**src/rtl/exec_sequencer.sv**
```systemverilog
// Fetch/decode/execute/writeback sequencer for the 8-bit execute datapath.
// Decodes 16-bit instructions and times the clocked ALU and register writeback.
module exec_sequencer #(
  parameter int         EX_LAT = 1,
  parameter logic [3:0] MUL_OP = 4'h2,
  parameter logic [3:0] DIV_OP = 4'h3,
  parameter logic [3:0] JMP_OP = 4'hE,
  parameter logic [3:0] HLT_OP = 4'hF
) (
  input  logic        clk,
  input  logic        reset,
  input  logic        start,
  input  logic [15:0] instr_data,
  input  logic [7:0]  alu_result,
  input  logic [15:0] alu_result_md,
  output logic [4:0]  instr_mem_addr,
  output logic        instr_rd_en,
  output logic [3:0]  opcode,
  output logic        am,
  output logic [2:0]  rd,
  output logic [2:0]  rs1,
  output logic [2:0]  rs2,
  output logic [4:0]  mem_addr,
  output logic        ex_enable,
  output logic        wr_en,
  output logic [2:0]  wr_addr,
  output logic [7:0]  wr_data,
  output logic        busy,
  output logic        halted
);

  typedef enum logic [2:0] {
    S_IDLE,
    S_FETCH,
    S_DECODE,
    S_EXEC,
    S_WB,
    S_WB2,
    S_HALT
  } state_t;

  localparam logic [2:0] LAST = 3'(EX_LAT - 1);

  state_t      state;
  state_t      nstate;
  logic [4:0]  pc;
  logic [15:0] ir;
  logic [2:0]  cnt;
  logic [7:0]  res_q;
  logic [15:0] md_q;
  logic        is_md;
  logic [3:0]  new_op;

  assign opcode         = ir[15:12];
  assign am             = ir[11];
  assign rd             = ir[10:8];
  assign rs1            = ir[7:5];
  assign rs2            = ir[4:2];
  assign mem_addr       = ir[4:0];
  assign instr_mem_addr = pc;
  assign is_md          = (opcode == MUL_OP) || (opcode == DIV_OP);
  assign new_op         = instr_data[15:12];

  // State register
  always_ff @(posedge clk or negedge reset) begin
    if (!reset) state <= S_IDLE;
    else        state <= nstate;
  end

  // PC, instruction register, EXEC counter and ALU result capture
  always_ff @(posedge clk or negedge reset) begin
    if (!reset) begin
      pc    <= '0;
      ir    <= '0;
      cnt   <= '0;
      res_q <= '0;
      md_q  <= '0;
    end else begin
      if (state == S_DECODE) begin
        ir  <= instr_data;
        cnt <= '0;
        if (new_op == JMP_OP) pc <= instr_data[4:0];
        else                  pc <= pc + 5'd1;
      end
      if (state == S_EXEC) begin
        if (cnt == LAST) begin
          res_q <= alu_result;
          md_q  <= alu_result_md;
        end else begin
          cnt <= cnt + 3'd1;
        end
      end
    end
  end

  // Next-state and control outputs
  always_comb begin
    nstate      = state;
    instr_rd_en = 1'b0;
    ex_enable   = 1'b0;
    wr_en       = 1'b0;
    wr_addr     = '0;
    wr_data     = '0;
    busy        = 1'b1;
    halted      = 1'b0;
    unique case (state)
      S_IDLE: begin
        busy = 1'b0;
        if (start) nstate = S_FETCH;
      end
      S_FETCH: begin
        instr_rd_en = 1'b1;
        nstate      = S_DECODE;
      end
      S_DECODE: begin
        unique case (1'b1)
          (new_op == HLT_OP): nstate = S_HALT;
          (new_op == JMP_OP): nstate = S_FETCH;
          default:            nstate = S_EXEC;
        endcase
      end
      S_EXEC: begin
        ex_enable = 1'b1;
        if (cnt == LAST) nstate = S_WB;
      end
      S_WB: begin
        wr_en   = 1'b1;
        wr_addr = rd;
        wr_data = is_md ? md_q[7:0] : res_q;
        nstate  = is_md ? S_WB2 : S_FETCH;
      end
      S_WB2: begin
        wr_en   = 1'b1;
        wr_addr = rd + 3'd1;
        wr_data = md_q[15:8];
        nstate  = S_FETCH;
      end
      S_HALT: begin
        busy   = 1'b0;
        halted = 1'b1;
      end
      default: nstate = S_IDLE;
    endcase
  end

endmodule

```
**config.mk**
```make
export PLATFORM = asap7
export DESIGN_NAME = exec_sequencer
export DESIGN_NICKNAME = d
export VERILOG_FILES = /design/src/rtl/exec_sequencer.sv
export SDC_FILE = /design/constraint.sdc
export NUM_CORES = 1
export LEC_CHECK = 0
export BUFFER_PORTS_ARGS = -buffer_cell BUFx2_ASAP7_75t_R
export CORE_ASPECT_RATIO = 1.2
export CORE_UTILIZATION = 40
export CORNER = BC
export CTS_CLUSTER_SIZE = 40
export DETAILED_ROUTE_END_ITERATION = 8
export PLACE_DENSITY = 0.73
export SLEW_MARGIN = 10
export SYNTH_ARGS = -nofsm -noshare
export SYNTH_HDL_FRONTEND = slang
export SYNTH_SLANG_ARGS = --single-unit
```
**constraint.sdc**
```tcl
# times in ps, capacitances in fF
create_clock -name clk -period 235 [get_ports clk]
set_clock_uncertainty 10 [all_clocks]
set_input_delay 35.25 -clock clk [delete_from_list [all_inputs] [get_ports clk]]
set_output_delay 35.25 -clock clk [all_outputs]
set_load 2 [all_outputs]
```
==> results of run 1 <==
[worst max-delay path: cells and delay by family (launching register included)]
family | cells | cell delay [ps]
DFF | 1 | 47
buffers and inverters | 3 | 45
and+or+nand+nor | 1 | 35
AOI/OAI and AO/OA | 1 | 13
[worst max path at each step]
stage                         startpoint                       endpoint  slack, ps  cells past startpoint
global placement    state[2]$_DFFE_PN0P_  instr_mem_addr[1]$_DFFE_PN0P_         38                      5
finish              state[0]$_DFFE_PN0P_                     wr_data[7]          4                      5
global route        state[0]$_DFFE_PN0P_                     wr_data[7]       0.08                      5
detailed placement  state[2]$_DFFE_PN0P_  instr_mem_addr[1]$_DFFE_PN0P_         35                      5
floorplan               cnt[1]$_DFF_PN0_           md_q[13]$_DFFE_PN0P_         51                      5
CTS                 state[0]$_DFFE_PN0P_                     wr_data[3]        0.5                      4
[synth_stat cells, types with 2 or more instances]
cell type,count
BUFx12f,2
AND4x1,11
AO21x1,36
OR3x1,12
AO32x1,2
DFFASRHQNx1,51
OR2x2,3
NOR2x1,26
BUFx3,7
AND3x1,5
OA211x2,5
AOI21x1,2
AND2x2,19
BUFx2,10
OAI21x1,12
AO21x2,18
NAND2x1,2
INVx2,2
OA21x2,4
OR4x1,10
INVx1,29
[stage by stage]
stage | hold slack (ps) | area (um^2) | util | setup slack, ps
floorplan | 8.35 | 42.2 | - | 50.9
finish | 3.11 | 53.2 | 0.543 | 4.18
CTS | 3.64 | 52.2 | 0.533 | 0.495
global placement | 31.3 | 49.5 | 0.505 | 38.2
detailed placement | 32.6 | 49.5 | 0.505 | 34.8
global route | 2.82 | 53.2 | 0.543 | 0.0757
[where the power goes]
part	internal, mW	switching (mW)
clock network	0.0950	0.102
registers	0.544	0.108
logic	0.564	0.553
[kinds of logic after synthesis]
group / Yosys count
and+or+nand+nor: 91
AOI/OAI and AO/OA: 83
DFF: 51
buffers and inverters: 51
xor gates and xnor gates: 2
other: 1
[routing by layer]
layer	routed length (um)	up-vias
M2	341	1746
M7	0	-
M1	-	1224
M4	108	26
M5	19	0
M3	458	204
M6	0	0
[what timing repair did]
action | CTS | global route
gates resized for setup | 5 | 7
gates cloned | 0 | 4
setup endpoints to repair | 9 | 10
hold endpoints to repair | 24 | 0
pin swaps | 1 | 6
hold buffers | 24 | 0
setup buffers | 0 | 6
[registers in the layout, indices dropped and copies added, names as in the netlist]
name and flops:
cnt 3, instr_mem_addr 5, ir 16, md_q 16, res_q 8, state 3
[placed cells by master (no fill, tap or decap), types with 11 or more instances in the layout]
cell type,n
BUFx2,108
NOR2x1,26
TIEHIx1,51
DFFASRHQNx1,51
AO21x2,18
AND2x2,19
INVx1,25
AND4x1,11
OAI21x1,12
AO21x1,36
BUFx3,14
[final cells by class]
class	count	area, um^2
clock buffer	8	0.933
fill	520	44.7
inverter	31	1.44
multi-input combinational	178	17.5
sequential	51	19.3
tap	80	2.33
tie	51	2.23
timing repair buffer	124	9.46
==> results by group, run 1 <==
Status
  • Outcome: finished clean

Detailed routing
  • Via Count: 3200
  • Post-route ant nets: 0
  • DRT Pass-1 Iters: 2
  • Drt wl/cell: 1.77 um
  • Residual DRC: 0
  • Avg Vias per Cell: 6.12
  • Post-Route WL: 926 um
  • DRC marker count from the first detailed-route iteration: 57

Global routing
  • M4 usage: 0.0266
  • Tot GR Track Use: 0.0749
  • M2 usage: 0.165
  • Gr ovfl total: 0
  • Largest net degree at the start of global routing: 52
  • GR M3 Demand/Resource: 0.160
  • Global-route wire length before repair: 1410 um
  • Vias in the first global route: 2994
  • Busiest layer in global routing: M2

Setup path
  • Crit path capture type: output pin
  • R2R setup slack: 28 ps
  • Critical path's slowest cell: DFFASRHQNx1
  • Worst r2r src: state[2]$_DFFE_PN0P_
  • CP startpoint kind: flip-flop
  • Worst R2R End: instr_mem_addr[1]$_DFFE_PN0P_
  • Worst path arrival time: 186 ps
  • CP Cell Sequence: BUFx3 > INVx2 > OR3x2 > OAI21x1 > BUFx2
  • Setup Crit Path Kind: flip-flop to output pin
  • R2R depth: 7
  • CP max stage delay: 47 ps
  • Req. time, crit path: 190 ps
  • Max FO, Critical Path: 7

Yosys
  • Largest area contributor in the netlist: DFFASRHQNx1
  • Yosys top cell area share: 0.483
  • Predominant post-synthesis flop cell: DFFASRHQNx1
  • Compound-Gate Fraction of Synth Area: 0.211
  • Cells after synthesis: 279
  • FF+latch count, synth: 51
  • Simple-Gate Fraction of Synth Area: 0.212
  • Seq/Total Area, Yosys: 0.483
  • Syn Std Cell Area: 40.0 um^2
  • Synth Warn #: 1
  • Largest family of logic cells by synthesized area: simple AND/OR/NAND/NOR gates
  • Adder-cell share of the synthesized area: 0
  • Synth area leaders: DFFASRHQNx1, AO21x1, NOR2x1, AO21x2, AND2x2
  • Mean Syn Cell Area: 0.144 um^2
  • Yosys cell types: 32
  • Async set-reset flop share out of synthesis: 1.00
  • Post-synthesis xor/xnor area fraction: 0.00801

Place
  • # port buffers: 82
  • Post-detail-place hpwl: 669 um
  • Gpl congestion: 0.553
  • Post-Place Cells: 481

Clock tree
  • Clk root buf: BUFx4
  • Level count of the clock H-tree: 2
  • Reg clk slew, reported paths: 22 ps
  • Clock buffer depth: 2
  • CTS tree: done
  • Clock sink total: 51
  • Clock Latency Late Sink: 43 ps
  • Total CTS buffers: 5

Layout
  • # nets final: 485
  • Ratio of cells with drive above 1 in the final layout: 0.438
  • Non-filler cells, final: 523
  • Antenna diodes: 0
  • Synth-to-layout area growth: 33.0%

Pwr
  • LEAKAGE: 25.9 nW
  • Peak supply drop: 8990 uV
  • Power Total: 1.97 mW
  • PwrDens: 37000 nW/um^2

Timing
  • Final setup fails: 0
  • Final Hold Viols: 0
  • Final worst path period share: 0.982
  • Max_slew headroom: 0.456
  • Final Slew Violations: 0
  • Peak Freq: 4.33 GHz
  • Worst slew pin tran: 174 ps
  • Post-route minimum period: 231 ps
  • RSZ-0062 raised after global routing: false
  • Fin Setup TNS: 0 ps

Floorplan
  • Die Y: 13.0 um
  • Io pins: 83
  • CORE AREA: 98.0 um^2
  • Starting Density: 0.409
  • Die Area: 144 um^2
  • Die Wd: 11.1 um
  • Row count: 40

Hold path
  • Hold Path Sink: md_q[3]$_DFFE_PN0P_
  • Tightest Hold Check Type: input port to flip-flop
  • Hold path start: alu_result_md[3]
  • Hold path depth: 3

Flow run
  • Max-cap viol count: 0
Note: power is estimated with default switching activity, not from simulation.
==> run 2: changes to the inputs <==
--- a/config.mk
+++ b/config.mk
@@ -11,6 +11,7 @@
 export CORNER = BC
 export CTS_CLUSTER_SIZE = 40
 export DETAILED_ROUTE_END_ITERATION = 8
+export HOLD_SLACK_MARGIN = 5.0
 export PLACE_DENSITY = 0.73
 export SLEW_MARGIN = 10
 export SYNTH_ARGS = -nofsm -noshare
==> run 2 against run 1 <==
  * Sequential power about the same
  * Combinational power about the same
  * Die area unchanged
  * Clock-buffer cell count unchanged
  * Register-to-register slack about the same
==> results by group, run 2 (synthesis gave the netlist of run 1 again) <==
Status
  • Outcome: finished clean

Setup path
  • CP max stage delay: 47 ps
  • Req. time, crit path: 190 ps
  • CP startpoint kind: flip-flop
  • Max FO, Critical Path: 7
  • Delay-heaviest family, CP: flip-flops
  • Worst path arrival time: 186 ps
  • CP Cell Sequence: BUFx3 > INVx2 > OR3x2 > OAI21x1 > BUFx2
  • CP Buf/Inv Count: 3
  • Critical path's slowest cell: DFFASRHQNx1
  • Crit path capture type: output pin
  • Setup Crit Path Kind: flip-flop to output pin

Layout
  • # nets final: 502
  • Ratio of cells with drive above 1 in the final layout: 0.459
  • Final core utilization: 0.556
  • Commonest cells after routing, fill and taps aside: BUFx2, DFFASRHQNx1, TIEHIx1, AO21x1, NOR2x1
  • Fill cells: 518
  • Antenna diodes: 0
  • Regs by FF count: ir: 16 flops, md_q: 16 flops, res_q: 8 flops
  • Commonest non-fill, non-tap cell in the layout: BUFx2
  • Synth-to-layout area growth: 36.1%

Detailed routing
  • Residual DRC: 0
  • Post-route ant nets: 0
  • Drt wl/cell: 1.76 um
  • Post-Route WL: 948 um
  • DRC marker count from the first detailed-route iteration: 63
  • DRT Pass-1 Iters: 2
  • Avg Vias per Cell: 6.07
  • Via Count: 3276

Floorplan
  • Row count: 40
  • Die Wd: 11.1 um
  • Starting Density: 0.409
  • Die Area: 144 um^2
  • Io pins: 83
  • CORE AREA: 98.0 um^2
  • Die Y: 13.0 um

Global routing
  • Global-route wire length before repair: 1430 um
  • Gr ovfl total: 0
  • Largest net degree at the start of global routing: 52
  • Tot GR Track Use: 0.0760
  • Vias in the first global route: 3051

Place
  • Gpl congestion: 0.553
  • # port buffers: 82
  • Post-detail-place hpwl: 669 um

Timing
  • Max_slew headroom: 0.459
  • Worst slew pin tran: 173 ps
  • Final Slew Violations: 0
  • Fin Setup TNS: 0 ps
  • Peak Freq: 4.33 GHz
  • Final worst path period share: 0.982
  • Post-route minimum period: 231 ps
  • RSZ-0062 raised after global routing: false
  • Final setup fails: 0
  • Final Hold Viols: 0

Pwr
  • Peak supply drop: 9200 uV
  • LEAKAGE: 26.7 nW
  • PwrDens: 36200 nW/um^2

Hold path
  • Tightest Hold Check Type: input port to flip-flop

Clock tree
  • Reg clk slew, reported paths: 21 ps
  • Clock buffer depth: 2
  • CTS tree: done
  • Clock Latency Late Sink: 43 ps
  • Level count of the clock H-tree: 2
  • Clock sink total: 51
  • Clk root buf: BUFx4
  • Total CTS buffers: 5

Flow run
  • Max-cap viol count: 0
## run 2: worst min-delay path: stages
cell and delay [ps]:
BUFx2 11, AND2x2 14, AO21x1 12
## run 2: timing repair
item,4_1_cts,5_1_grt
gates resized for setup,5,7
cloned,0,4
endpoints found under the setup margin,9,10
setup buffers,0,6
hold buffers,32,9
hold endpoints to repair,29,9
pin swaps,1,6
## run 2: final cells by class
class	count	area, um^2	area share
clock buffers	8	0.933	0.0171
multi-input cells	178	17.5	0.321
tie cells	51	2.23	0.0410
flip-flops and latches	51	19.3	0.355
inverters	31	1.44	0.0265
well taps	80	2.33	0.0428
repair buffers	141	10.7	0.196
## run 2: per-layer routing
metal | wire length, um | global-route usage
M2 | 339 | 0.165
M3 | 482 | 0.165
M4 | 108 | 0.0266
M5 | 18 | 0.0125
M6 | 0 | 0
M7 | 0 | 0
## run 2: report_power, final
group / leakage (nW) / switching, mW / internal, mW
Clock: 0.728 / 0.102 / 0.0949
Sequential: 5.84 / 0.109 / 0.544
Combinational: 20.1 / 0.555 / 0.569
## run 2: final timing paths
path                                               startpoint                            end  slack, ps  cells past startpoint
worst max-delay path                     state[0]$_DFFE_PN0P_                     wr_data[7]          4                      5
worst min-delay path                            instr_data[4]              ir[4]$_DFFE_PN0P_          5                      3
worst max register to register           state[2]$_DFFE_PN0P_  instr_mem_addr[1]$_DFFE_PN0P_         28                      7
worst min register to register  instr_mem_addr[3]$_DFFE_PN0P_  instr_mem_addr[3]$_DFFE_PN0P_         32                      1
max in group asynchronous                               reset             ir[15]$_DFFE_PN0P_        168                      1
min in group asynchronous                               reset              ir[4]$_DFFE_PN0P_          8                      1
## run 2: per-stage QoR
step | setup WS [ps] | total power, mW | hold slack (ps) | std cells | area [um^2]
final | 4.20 | 1.97 | 5.44 | 540 | 54.5
after global routing | 0.0757 | 2.04 | 5.03 | 540 | 54.5
after detailed placement | 34.8 | 1.70 | 32.6 | 481 | 49.5
after floorplan | 50.9 | 1.51 | 8.35 | 329 | 42.2
after global placement | 38.2 | 1.70 | 31.3 | 481 | 49.5
after CTS | 0.495 | 1.91 | 5.26 | 521 | 52.8
